--- config.mk ---
export PLATFORM = ihp-sg13g2
export DESIGN_NAME = spi_rx_flat
export DESIGN_NICKNAME = d
export VERILOG_FILES = /design/src/rtl/spi_rx_if.sv /design/src/rtl/spi_rx.sv /design/src/flat_wrapper.sv
export SDC_FILE = /design/constraint.sdc
export NUM_CORES = 1
export LEC_CHECK = 0
export BUFFER_PORTS_ARGS = -buffer_cell sg13g2_buf_4
export CAP_MARGIN = 20
export CELL_PAD_IN_SITES_DETAIL_PLACEMENT = 0
export CELL_PAD_IN_SITES_GLOBAL_PLACEMENT = 1
export CORE_AREA = 30 30 189 192
export DETAILED_ROUTE_END_ITERATION = 12
export DIE_AREA = 0 0 219 222
export PLACE_DENSITY_LB_ADDON = 0.1
export SETUP_SLACK_MARGIN = 0.3
export SYNTH_ARGS = -nofsm -noshare
export SYNTH_HDL_FRONTEND = slang
export SYNTH_SLANG_ARGS = --single-unit
--- constraint.sdc ---
create_clock -name clk -period 2.95 [get_ports clk]
set_input_delay 0.4425 -clock clk [delete_from_list [all_inputs] [get_ports clk]]
set_output_delay 0.4425 -clock clk [all_outputs]
set_load 0.05 [all_outputs]
--- src/rtl/spi_rx_if.sv ---
// spi_rx_if: SPI pins, CPU pop/clr_err strobes and the status/data word of the SPI receiver.
// The master modport is the environment (SPI master plus CPU); the slave modport is the receiver.
interface spi_rx_if;
    logic        spi_cs_;
    logic        spi_sck;
    logic        spi_sdi;
    logic        spi_dc;
    logic        pop;
    logic        clr_err;
    logic [31:0] rdata;
    logic        irq;

    modport master (
        output spi_cs_, spi_sck, spi_sdi, spi_dc, pop, clr_err,
        input  rdata, irq
    );

    modport slave (
        input  spi_cs_, spi_sck, spi_sdi, spi_dc, pop, clr_err,
        output rdata, irq
    );
endinterface

--- src/rtl/spi_rx.sv ---
// spi_rx: SPI mode-3 slave receiver, 8-bit frames tagged with D/C, into an 8-entry FIFO read as one status/data word.
// Latency: pin SCK rise of bit 0 to count update is SYNC_STAGES+1 clk edges; pop takes effect on its own edge.
// Backpressure: none toward SPI; a full FIFO drops the byte and sets sticky ovf. irq exists only with SPI_RX_IRQ_EN.
module spi_rx #(
    parameter int DEPTH       = 8,
    parameter int SYNC_STAGES = 2
) (
    input  logic    clk,
    input  logic    reset,
    spi_rx_if.slave bus
);
    typedef enum logic {IDLE, SHIFT} state_t;

    // Pin vector order {dc, sdi, sck, cs_}; reset to the bus idle levels.
    localparam logic [3:0] PIN_IDLE = 4'b0011;

    logic [SYNC_STAGES-1:0][3:0] sync_q, sync_d;
    logic [1:0]                  hist_q, hist_d;
    logic [SYNC_STAGES-1:0]      settle_q, settle_d;
    logic                        armed_q, armed_d;
    state_t                      state_q, state_d;
    logic [2:0]                  bitcnt_q, bitcnt_d;
    logic [7:0]                  shreg_q, shreg_d;
    logic [8:0]                  mem_q [DEPTH];
    logic [8:0]                  mem_d [DEPTH];
    logic [2:0]                  wr_ptr_q, wr_ptr_d, rd_ptr_q, rd_ptr_d;
    logic [3:0]                  count_q, count_d;
    logic                        ovf_q, ovf_d, ferr_q, ferr_d;

    logic       s_cs, s_sck, s_sdi, s_dc;
    logic       cs_fall, cs_rise, sck_rise;
    logic       push, ferr_set, do_push, do_pop, full, valid;
    logic [7:0] shifted;
    logic [8:0] push_dat, head;

    assign {s_dc, s_sdi, s_sck, s_cs} = sync_q[SYNC_STAGES-1];
    // A frame may only start once a genuine high CS_ has been seen after reset.
    assign cs_fall  = armed_q & hist_q[0] & ~s_cs;
    assign cs_rise  = ~hist_q[0] & s_cs;
    assign sck_rise = ~hist_q[1] & s_sck;
    assign shifted  = {shreg_q[6:0], s_sdi};
    assign push_dat = {s_dc, shifted};

    always_comb begin
        sync_d[0] = {bus.spi_dc, bus.spi_sdi, bus.spi_sck, bus.spi_cs_};
        for (int i = 1; i < SYNC_STAGES; i++) sync_d[i] = sync_q[i-1];
        hist_d      = sync_q[SYNC_STAGES-1][1:0];
        settle_d    = settle_q << 1;
        settle_d[0] = 1'b1;
        armed_d     = armed_q | (settle_q[SYNC_STAGES-1] & s_cs);
    end

    always_comb begin
        state_d  = state_q;
        bitcnt_d = bitcnt_q;
        shreg_d  = shreg_q;
        push     = 1'b0;
        ferr_set = 1'b0;
        case (state_q)
            IDLE: begin
                if (cs_fall) begin
                    state_d  = SHIFT;
                    bitcnt_d = '0;
                    shreg_d  = '0;
                end
            end
            SHIFT: begin
                if (cs_rise) begin
                    state_d  = IDLE;
                    ferr_set = (bitcnt_q != 3'd0);
                    bitcnt_d = '0;
                end else if (sck_rise) begin
                    shreg_d = shifted;
                    if (bitcnt_q == 3'd7) begin
                        push     = 1'b1;
                        bitcnt_d = '0;
                    end else begin
                        bitcnt_d = bitcnt_q + 3'd1;
                    end
                end
            end
            default: state_d = IDLE;
        endcase
    end

    always_comb begin
        full     = (count_q == 4'(DEPTH));
        do_pop   = bus.pop & (count_q != 4'd0);
        // A simultaneous pop frees the slot, so a push into a full FIFO still lands.
        do_push  = push & (~full | do_pop);
        mem_d    = mem_q;
        if (do_push) mem_d[wr_ptr_q] = push_dat;
        wr_ptr_d = wr_ptr_q + {2'b0, do_push};
        rd_ptr_d = rd_ptr_q + {2'b0, do_pop};
        count_d  = count_q + {3'b0, do_push} - {3'b0, do_pop};
        ovf_d    = (ovf_q & ~bus.clr_err) | (push & ~do_push);
        ferr_d   = (ferr_q & ~bus.clr_err) | ferr_set;
    end

    always_ff @(posedge clk) begin
        if (reset) begin
            sync_q   <= {SYNC_STAGES{PIN_IDLE}};
            hist_q   <= PIN_IDLE[1:0];
            settle_q <= '0;
            armed_q  <= 1'b0;
            state_q  <= IDLE;
            bitcnt_q <= '0;
            shreg_q  <= '0;
            for (int i = 0; i < DEPTH; i++) mem_q[i] <= '0;
            wr_ptr_q <= '0;
            rd_ptr_q <= '0;
            count_q  <= '0;
            ovf_q    <= 1'b0;
            ferr_q   <= 1'b0;
        end else begin
            sync_q   <= sync_d;
            hist_q   <= hist_d;
            settle_q <= settle_d;
            armed_q  <= armed_d;
            state_q  <= state_d;
            bitcnt_q <= bitcnt_d;
            shreg_q  <= shreg_d;
            mem_q    <= mem_d;
            wr_ptr_q <= wr_ptr_d;
            rd_ptr_q <= rd_ptr_d;
            count_q  <= count_d;
            ovf_q    <= ovf_d;
            ferr_q   <= ferr_d;
        end
    end

    assign valid     = (count_q != 4'd0);
    assign head      = valid ? mem_q[rd_ptr_q] : 9'd0;
    assign bus.rdata = {16'h0, valid, ovf_q, ferr_q, count_q, head};

`ifdef SPI_RX_IRQ_EN
    logic irq_q, irq_d;
    assign irq_d = valid;
    always_ff @(posedge clk) begin
        if (reset) irq_q <= 1'b0;
        else       irq_q <= irq_d;
    end
    assign bus.irq = irq_q;
`else
    assign bus.irq = 1'b0;
`endif
endmodule

--- src/flat_wrapper.sv ---
// flat-port wrapper written by rule: the top's interface ports become plain ports
module spi_rx_flat 
#(
    parameter int DEPTH       = 8,
    parameter int SYNC_STAGES = 2
)
  (clk, reset, bus_spi_cs_, bus_spi_sck, bus_spi_sdi, bus_spi_dc, bus_pop, bus_clr_err, bus_rdata, bus_irq);
  spi_rx_if bus_i ();
  input  logic clk;
  input  logic reset;
  input wire logic [$bits(bus_i.spi_cs_)-1:0] bus_spi_cs_;
  input wire logic [$bits(bus_i.spi_sck)-1:0] bus_spi_sck;
  input wire logic [$bits(bus_i.spi_sdi)-1:0] bus_spi_sdi;
  input wire logic [$bits(bus_i.spi_dc)-1:0] bus_spi_dc;
  input wire logic [$bits(bus_i.pop)-1:0] bus_pop;
  input wire logic [$bits(bus_i.clr_err)-1:0] bus_clr_err;
  output wire logic [$bits(bus_i.rdata)-1:0] bus_rdata;
  output wire logic [$bits(bus_i.irq)-1:0] bus_irq;
  assign bus_i.spi_cs_ = bus_spi_cs_;
  assign bus_i.spi_sck = bus_spi_sck;
  assign bus_i.spi_sdi = bus_spi_sdi;
  assign bus_i.spi_dc = bus_spi_dc;
  assign bus_i.pop = bus_pop;
  assign bus_i.clr_err = bus_clr_err;
  assign bus_rdata = bus_i.rdata;
  assign bus_irq = bus_i.irq;
  spi_rx #(.DEPTH(DEPTH), .SYNC_STAGES(SYNC_STAGES)) u_core (.clk(clk), .reset(reset), .bus(bus_i));
endmodule
== Yosys cells after proc, flatten, opt, wreduce, memory -nomap -nowiden ==
Cells that the tools add are included.

* Muxes and demuxes: 26
* Add/subtract/negate cells: 5
* Reductions and logical operators: 5
* Bitwise gates (word level): 23
* Magnitude comparators: 3
* Equal/unequal tests: 6

{| class="wikitable"
|+ Operator list
! cell !! count
|-
| $bwmux W72 || 1
|-
| $mux W9 || 4
|-
| $bmux W9 S3 || 1
|-
| $demux W9 S3 || 1
|-
| $mux W7 || 3
|-
| $pmux W7 S2 || 1
|-
| $mux W3 || 4
|-
| $and A1 B1 Y1 || 10
|-
| $mux W1 || 9
|-
| $ge A4 B4 Y1 const B || 2
|-
| $not A3 Y4 || 2
|-
| $not A1 Y1 || 7
|-
| $add A3 B1 Y3 || 2
|-
| $pmux W3 S2 || 1
|-
| $add A4 B1 Y4 || 1
|-
| $eq A4 B4 Y1 const B || 1
|-
| $lt A4 B1 Y1 const B || 1
|-
| $ne A2 B2 Y1 const B || 2
|-
| $or A1 B1 Y1 || 4
|-
| $reduce_bool A4 Y1 || 1
|-
| $sub A4 B1 Y4 || 1
|-
| $add A3 B1 Y3 const B || 1
|-
| $eq A3 B3 Y1 const B || 1
|-
| $ne A3 B3 Y1 const B || 1
|-
| other kinds (6) || 6
|}

* Bits in registers: 108
* Logic and storage cells: 90
* Output and inout port bits: 33

== Logic depth before layout (Yosys ltp) ==
Gate-level depths: netlist of run 1.

* Depth after elaboration: 9
* Mapped depth: 8
* Depth with buffers taken out: 5

== Worst setup path after synthesis of run 1 ==
OpenSTA, ideal clock, no wires.

* Path kind: flip-flop to output port
* From: reg u_core.rd_ptr_q[0]
* To: out bus_rdata[0]
* Required time: 2508 ps
* Stages on the path, launching flop included: 6
* Buffers on the path: 2
* Slack: 1263 ps
* Arrival time: 1244 ps
* Path through: dfrbpq_1 -> buf_1 -> buf_1 -> mux4_1 -> nand2b_1 -> a21oi_1

* Longest elaborated chain between the ends: 5

{| class="wikitable"
|+ RTL lines
! what !! RTL line !! text
|-
| from (decl) || spi_rx.sv:26 || <nowiki>logic [2:0] wr_ptr_q, wr_ptr_d, rd_ptr_q, rd_ptr_d;</nowiki>
|-
| from (signal assigned) || spi_rx.sv:125 || <nowiki>rd_ptr_q <= rd_ptr_d;</nowiki>
|-
| $not A3 Y4 (not written as such) || spi_rx.sv:133 || <nowiki>assign head = valid ? mem_q[rd_ptr_q] : 9'd0;</nowiki>
|-
| $bmux W9 S3 || spi_rx.sv:133 ||
|-
| $mux W9 (not written as such) (2 in series) || spi_rx.sv:133 ||
|-
| $mux W9 || spi_rx.sv:133 ||
|-
| to (decl) || flat_wrapper.sv:17 || <nowiki>output wire logic [$bits(bus_i.rdata)-1:0] bus_rdata;</nowiki>
|}

No other way between the ends. The select of a mux whose other input is x is not followed.

== Final worst setup path of run 1 ==
* From: reg u_core.rd_ptr_q[0]
* To: out bus_rdata[2]

The elaborated chain is that of the path after synthesis.

==> results.toml, run 1 <==
[status]
status = "finished with violations"
violations = "fanout limit"

[synthesis]
ys_seq_area_share_pct = 53.57
synth_cell_types = 30
yosysWarnings = 1
syn_inst = 584
ys_seq_elements = 108
syn_area_per_cell_um2 = 16.91
ys.flop_type = "dfrbpq_1"
synth_area_mm2 = 0.009878

[cells_and_area]
diodes = 0
final_common_cell = "nand2_1"
final_cell_mix = "nand2_1 (151), dfrbpq_1 (108), tiehi (108)"
drive_above_1_share_pct = 6.027
stdcell_count = 730
syn2layout_area_growth_pct = 18.35
nets = 736
nFillCells = 1497

[global_routing]
grt_antenna_before_repair = 0
grt_pass1_vias = 4314
grt_usage_pct = 5.420
grt_pass1_wl_mm = 29.91
grt_max_degree = 17
grt_overflow = 0

[clock_tree]
cts_num_sinks = 108
cts_setup_buffers = 0
clock_latency_ns = 0.30
cts-root-buf = "buf_8"
cts.clk_slew.worst_paths_ns = 0.03
cts_resized = 0
cts_tree = "built"
htreeDepth = 4
clockBufferDepth = 2
numCtsBuffers = 17
holdBufCountCts = 0

[floorplanning]
die_h_um = 222
io_pins = 41
taps = 0
coreArea_mm2 = 0.02515
rows = 42
floorplan.initialDensity_pct = 39.28
dieArea_mm2 = 0.04862
chipWidth_um = 219

[route]
drtIter0Drc = 208
drt-metal2-wl_mm = 10.46
wirelength_mm = 19.19
drtPass1Iterations = 4
drcViolationCount = 0
vias = 4115
wl_metal4_um = 228
post_drt_wl_per_cell_um = 26.28
metal3_length_mm = 8.494
ant_nets = 0
viasPerCell = 5.637

[setup_path]
cp_slowest_stage_delay_ns = 0.40
cp_num_buf_inv = 2
critPathLaunchType = "register"
worstPathMaxFanout = 8
cp.required_ns = 2.51
cp-end-kind = "output port"
cp.arrival_ns = 1.64
cpLargestDelayFamily = "buffers and inverters"
crit_slowest_cell = "buf_1"
path_cells = "buf_1, mux4_1, nand2_1, a21oi_1, buf_4"
critPathKind = "reg -> out"

[pwr]
power_density_mw_per_mm2 = 282.2
pwr-share-seq_pct = 60.1
switching_share_pct = 14.75
vdd_ir_drop_max_mv = 3.491
p_sw_mw = 0.4866
power.share.combinational_pct = 2.2
p_int_mw = 2.811
power_frac_clock_pct = 37.7
p_leak_nw = 886.3

[sta]
hold_viol_final = 0
skew_ns = 0.005270
grt_setup_unrepaired = "no"
hold_ws_ns = 0.2569
drv_fanout = 1
setup_viol = 0
slew_headroom_pct = 78.11
drv_slew = 0
worst_pin_slew_ns = 0.5490
fin_crit_sh_pct = 70.45
setup_slack_ns = 0.8718
tns_ns = 0
post-route-min-period_ns = 2.078
fmax_mhz = 481.2

[placement]
place_hpwl_mm = 14.64
portBuffers = 23
place_inst = 709
gp_congestion = 0.5003
place_ws_ns = 1.188

[min_path]
hp-class = "reg -> reg"

[run]
drv_cap = 0
## area by class of cell
cell class	instances	area [um2]	area share (%)
tie cells	125	907.2	7.760
flip-flops and latches	108	5291	45.26
multi-input cells	392	3954	33.82
inverters	5	27.22	0.2328
repair buffers	79	740.3	6.332
clock buffers	17	749.3	6.410
clock inverters	4	21.77	0.1862
## routing by layer
layer / track usage (%) / vias up / share of wire, %
Metal4: 0 / 0 / 1.2
Metal1: - / 2210 / -
Metal2: 13.64 / 1854 / 55
Metal3: 8.611 / 51 / 44
Metal5: 0 / - / 0
## synth_stat cells, types with 5 or more instances
master      n  area share [%]
nand2b_1   23             2.1
nand3_1     6            0.55
nor2b_1    15             1.4
nor3_1      5            0.46
o21ai_1     6            0.55
or2_1       6            0.55
dfrbpq_1  108              54
a21oi_1    87             8.0
buf_2      18             1.7
a22oi_1     8            0.88
inv_1       5            0.28
nand4_1    10             1.1
nor2_1     24             1.8
mux4_1     18             6.9
and4_1      8             1.2
xor2_1      5            0.73
nand2_1   151              11
buf_1      59             4.3
## worst paths after layout
path,startpoint,slack [ns],to,cells after the start
worst min register to register,u_core.sync_d[6],0.26,u_core.push_dat[0],1
worst max-delay path,u_core.rd_ptr_q[0],0.87,bus_rdata[2],5
worst min-delay path,u_core.sync_d[6],0.26,u_core.push_dat[0],1
worst max register to register,u_core.bitcnt_q[2],1.35,u_core.mem_q[21],7
## per-stage QoR
stage                     total power, mW  cell area, um2  util (%)
after global routing                3.383           11690     46.49
after floorplan                     2.061           10770         -
after global placement              2.071           10920     43.42
final                               3.299           11690     46.49
after detailed placement            2.071           10920     43.42
after CTS                           3.324           11690     46.49
## state kept, by name (all words and copies together) (netlist names)
| register | count |
|---|---|
| u_core.mem_q | 72 |
| u_core.shreg_q | 7 |
| u_core.count_q | 4 |
| u_core.sync_d | 4 |
| u_core.bitcnt_q | 3 |
| u_core.rd_ptr_q | 3 |
| u_core.wr_ptr_q | 3 |
| u_core.hist_d | 2 |
| u_core.hist_q | 2 |
| u_core.push_dat | 2 |
| u_core.settle_q | 2 |
| u_core.armed_q | 1 |
| u_core.ferr_q | 1 |
| u_core.ovf_q | 1 |
| u_core.state_q | 1 |
## cell families (layout without fill, tap and decap cells)
group | Yosys count | after routing | share of synthesized area (%)
and+or+nand+nor | 262 | 262 | 21.97
DFF | 108 | 108 | 53.57
AOI/OAI and AO/OA | 103 | 103 | 9.714
buffers and inverters | 82 | 105 | 6.264
muxes | 20 | 20 | 7.311
xor gates and xnor gates | 7 | 7 | 1.029
other | 2 | 125 | 0.1470
## power by group through the flow
stage                     Combinational [mW]  Clock, mW  Sequential (mW)
final                                 0.0724       1.24             1.98
after global routing                  0.0811       1.32             1.98
after CTS                             0.0690       1.27             1.98
after detailed placement              0.0690          0             2.00
after global placement                0.0683          0             2.00
after floorplan                       0.0600          0             2.00
Power figures use the tool's default switching activity.
==> run 2: changes to the inputs <==
clock period = 2 ns   (was 2.95 ns; I/O delays follow)
==> run 2 against run 1 <==
Compared with the run above: the run still ends with fanout limit unresolved; largest cell class unchanged; clock skew increased by 0.0063 ns; non-clock buffer count increased by 3; design area increased by 0.45%; sequential power increased by 48%; critical path depth unchanged; critical endpoint is now bus_rdata[8]; routed wire length increased by 0.25%; register-to-register slack got worse by 0.90 ns; final cell count increased by 0.41%; combinational power increased by 49%; hold slack got worse by 0.11 ns; total power increased by 47%; die area unchanged.
==> results.toml, run 2 (same netlist as run 1, synthesis figures left out) <==
[setup_path]
path_cells = "buf_2, mux4_1, nand2_1, a21oi_1, buf_4"
cpLargestDelayFamily = "buffers and inverters"
cp_num_buf_inv = 2
reg2reg_to = "u_core.mem_q[60]"
worstPathMaxFanout = 5
r2r_start = "u_core.bitcnt_q[0]"
r2r_setup_slack_ns = 0.45
r2r_cells = 7
cp_slowest_stage_delay_ns = 0.31
critPathKind = "reg -> out"
cp.required_ns = 1.70
cp.arrival_ns = 1.29
crit_slowest_cell = "mux4_1"
critPathLaunchType = "register"
cp-end-kind = "output port"

[global_routing]
grt_pass1_wl_mm = 29.40
grt_overflow = 0
grt_pass1_vias = 4204
grt_antenna_before_repair = 0
grt_usage_pct = 5.411
grt_max_degree = 17

[sta]
skew_ns = 0.01158
setup_viol = 0
tns_ns = 0
worst_pin_slew_ns = 0.3236
grt_setup_unrepaired = "no"
fin_crit_sh_pct = 79.56
post-route-min-period_ns = 1.591
setup_slack_ns = 0.4088
drv_fanout = 1
hold_ws_ns = 0.1515
slew_headroom_pct = 87.09
hold_viol_final = 0
drv_slew = 0
fmax_mhz = 628.4

[route]
drt-metal2-wl_mm = 10.48
wirelength_mm = 19.23
wl_metal4_um = 444
drtIter0Drc = 174
drcViolationCount = 0
metal3_length_mm = 8.305
vias = 4151
drtPass1Iterations = 4
post_drt_wl_per_cell_um = 26.24
viasPerCell = 5.663
ant_nets = 0

[clock_tree]
cts_setup_buffers = 0
clock_latency_ns = 0.31
cts.clk_slew.worst_paths_ns = 0.03
clockBufferDepth = 2
htreeDepth = 4
numCtsBuffers = 17
cts_num_sinks = 108
holdBufCountCts = 0
cts-root-buf = "buf_8"
cts_tree = "built"

[floorplanning]
io_pins = 41
taps = 0
chipWidth_um = 219
floorplan.initialDensity_pct = 39.28
dieArea_mm2 = 0.04862
rows = 42
coreArea_mm2 = 0.02515
die_h_um = 222

[min_path]
hp-class = "in -> reg"
min_path_cells = 2
min_from = "bus_spi_sdi"
holdPathEnd = "u_core.sync_d[6]"

[pwr]
pwr-share-seq_pct = 60.2
p_sw_mw = 0.7143
power.total_mw = 4.863
vdd_ir_drop_max_mv = 8.721
p_int_mw = 4.148
power_density_mw_per_mm2 = 414.1
power.share.combinational_pct = 2.2
power_frac_clock_pct = 37.6
p_leak_nw = 888.9
switching_share_pct = 14.69

[cells_and_area]
regArea_mm2 = 0.005293
top_regs = "u_core.mem_q: 72 flops, u_core.shreg_q: 7 flops"
final_cell_mix = "nand2_1 (151), tiehi (108), dfrbpq_1 (107)"
nets = 739
final_common_cell = "nand2_1"
drive_above_1_share_pct = 7.231
top_register = "u_core.mem_q"
largest_reg_flops = 72
nFillCells = 1481
syn2layout_area_growth_pct = 18.88
diodes = 0
multi_input_area_mm2 = 0.003964

[run]
drv_cap = 0

[placement]
place_hpwl_mm = 14.74
place_ws_ns = 0.4575
gp_congestion = 0.5029
portBuffers = 23

[status]
status = "finished with violations"
violations = "fanout limit"
[run 2: layer usage]
metal / vias to the layer above / share of wire (%) / track usage (%)
Metal5: - / 0 / 0
Metal4: 0 / 2.3 / 0
Metal3: 41 / 43 / 8.422
Metal2: 1895 / 55 / 13.84
Metal1: 2215 / - / -
[run 2: timing repair]
action,CTS,global route
gates resized for setup,6,3
hold endpoints to repair,0,0
setup endpoints to repair,10,9
[run 2: worst max-delay path by stage]
stage                     cells after the start  slack, ns          startpoint          endpoint
final                                         5       0.41  u_core.rd_ptr_q[0]      bus_rdata[8]
after detailed placement                      7       0.46  u_core.bitcnt_q[0]  u_core.mem_q[59]
after global placement                        7       0.49  u_core.bitcnt_q[0]  u_core.mem_q[56]
after global routing                          4       0.31   u_core.count_q[2]      bus_rdata[1]
after floorplan                               5       0.46  u_core.rd_ptr_q[0]      bus_rdata[0]
after CTS                                     5       0.31  u_core.rd_ptr_q[2]      bus_rdata[5]
[run 2: metrics by stage]
stage / instances / area, um2 / util [%]
finish: 733 / 11740 / 46.70
global route: 733 / 11740 / 46.70
CTS: 733 / 11730 / 46.66
detailed placement: 712 / 10940 / 43.51
global placement: 712 / 10940 / 43.51
floorplan: 707 / 10770 / -
[run 2: power groups by stage]
stage          Combinational [mW]  Clock [mW]  Sequential, mW
2_1_floorplan              0.0885           0            2.95
3_3_place_gp                0.102           0            2.95
3_5_place_dp                0.103           0            2.95
4_1_cts                     0.103        1.87            2.93
5_1_grt                     0.122        1.95            2.92
6_report                    0.108        1.83            2.93
[run 2: area by class of cell]
type	count	area share (%)
Inverter	5	0.2318
Multi-Input combinational cell	392	33.76
Clock inverter	4	0.1854
Timing Repair Buffer	82	6.644
Clock buffer	17	6.381
Sequential cell	108	45.07
Tie cell	125	7.726
[run 2: worst reg2reg max path: cells and delay by family (launching register included)]
family | cells | stage delay, ns
and+or+nand+nor | 4 | 0.70
AOI/OAI and AO/OA | 1 | 0.09
DFF | 1 | 0.23
buffers and inverters | 2 | 0.41
==> run 3: changes to the inputs <==
clock period = 1.4 ns   (was 2 ns; I/O delays follow)
==> run 3 against run 2 <==
Compared with the run above: combinational power increased by 58%; hold slack got worse by 0.094 ns; the flow still finishes with violations (fanout limit); register-to-register slack got worse by 0.30 ns; critical path type unchanged; critical endpoint is now bus_rdata[4]; sequential power increased by 43%; non-clock buffer count increased by 50.
==> results.toml, run 3 (same netlist as run 1, synthesis figures left out) <==
[sta]
post-route-min-period_ns = 1.377
fin_crit_sh_pct = 98.36
grt_setup_unrepaired = "yes"
slew_headroom_pct = 86.95
drv_slew = 0
drv_fanout = 1
worst_pin_slew_ns = 0.3271
fmax_mhz = 726.2
setup_viol = 0
hold_ws_ns = 0.05775
skew_ns = 0.003404
hold_viol_final = 0

[pwr]
power_density_mw_per_mm2 = 511.8
switching_share_pct = 15.07
power.total_mw = 7.087
p_leak_nw = 792.2
pwr-share-seq_pct = 59.0
power_frac_clock_pct = 38.6
p_sw_mw = 1.068
power.share.combinational_pct = 2.4
p_int_mw = 6.019
vdd_ir_drop_max_mv = 27.78

[setup_path]
critPathKind = "reg -> out"
cp.required_ns = 1.19
critPathLaunchType = "register"
worstPathMaxFanout = 6
r2r_cells = 8
cp.arrival_ns = 1.17
cp-end-kind = "output port"

[placement]
portBuffers = 23
gp_congestion = 0.4991
place_hpwl_mm = 14.89
placed_cell_area_mm2 = 0.01128
place_inst = 725

[floorplanning]
io_pins = 41
floorplan.initialDensity_pct = 39.28
chipWidth_um = 219
rows = 42
dieArea_mm2 = 0.04862
die_h_um = 222
taps = 0
coreArea_mm2 = 0.02515

[route]
post_drt_wl_per_cell_um = 26.19
drcViolationCount = 0
drtIter0Drc = 134
viasPerCell = 5.499
ant_nets = 0
vias = 4366
wirelength_mm = 20.79
drtPass1Iterations = 4

[global_routing]
grt_antenna_before_repair = 0
grt_max_degree = 17
grt_pass1_vias = 4604
grt_overflow = 0
grt_usage_pct = 5.738
grt_pass1_wl_mm = 31.54

[cells_and_area]
diodes = 0
final_cell_mix = "nand2_2 (117), tiehi (108), dfrbpq_1 (98)"
drive_above_1_share_pct = 39.42
top_regs = "u_core.mem_q: 72 flops, u_core.shreg_q: 7 flops"
design_area_mm2 = 0.01385
nets = 789
stdcell_count = 794
final_common_cell = "nand2_2"
syn2layout_area_growth_pct = 40.21
largest_reg_flops = 72
top_register = "u_core.mem_q"
utilization_pct = 55.07

[min_path]
hp-class = "in -> reg"
min_path_cells = 2

[clock_tree]
clockBufferDepth = 2
clock_latency_ns = 0.30
cts-root-buf = "buf_8"
holdBufCountCts = 0
cts.clk_slew.worst_paths_ns = 0.03
numCtsBuffers = 17
htreeDepth = 4
cts_tree = "built"
cts_num_sinks = 108

[run]
drv_cap = 0

[status]
status = "finished with violations"
violations = "fanout limit"
==> run 3: cell type report <==
| class | count | area, um2 |
|---|---|---|
| Fill cell | 1398 | 11300 |
| Sequential cell | 108 | 5309 |
| Multi-Input combinational cell | 392 | 4835 |
| Timing Repair Buffer | 132 | 1907 |
| Tie cell | 125 | 907.2 |
| Clock buffer | 28 | 829.2 |
| Inverter | 5 | 39.92 |
| Clock inverter | 4 | 21.77 |
==> run 3: per-layer routing <==
metal	wire, um	GRT usage [%]	vias to the layer above
Metal2	11680	14.12	1989
Metal3	8821	9.335	48
Metal5	0	0	-
Metal1	-	-	2329
Metal4	289	0.03632	0
==> run 3: power groups by stage <==
stage | sequential (mW) | combinational, mW | clock (mW)
3_3_place_gp | 4.22 | 0.148 | 0
2_1_floorplan | 4.22 | 0.127 | 0
5_1_grt | 4.18 | 0.189 | 2.91
4_1_cts | 4.18 | 0.157 | 2.81
6_report | 4.18 | 0.171 | 2.73
3_5_place_dp | 4.22 | 0.149 | 0
==> run 3: metrics by stage <==
step	setup WS, ns	setup TNS, ns
final	0.02300	0
after global routing	-0.05408	-0.3076
after CTS	-0.02680	-0.1019
after detailed placement	0.03358	0
after global placement	0.07643	0
after floorplan	0.2800	0
==> run 3: critical path, cell delays in order (launching register included) <==
cell and delay, ns:
dfrbpq_2 0.22, buf_8 0.11, mux4_1 0.22, nand2b_1 0.09
a21oi_2 0.11, buf_8 0.11
==> run 3: worst paths after layout <==
kind,startpoint,to,slack (ns)
worst min-delay path,bus_spi_dc,u_core.sync_d[7],0.06
worst max-delay path,u_core.rd_ptr_q[0],bus_rdata[4],0.02
worst max register to register,u_core.hist_d[1],u_core.mem_q[47],0.15
worst min register to register,u_core.sync_d[6],u_core.push_dat[0],0.26
==> run 3: repair_timing <==
| action | in CTS | in global routing |
|---|---|---|
| endpoints found under the setup margin | 95 | 98 |
| setup buffers | 29 | 8 |
| pin swaps | 47 | 51 |
| resized for setup | 179 | 89 |
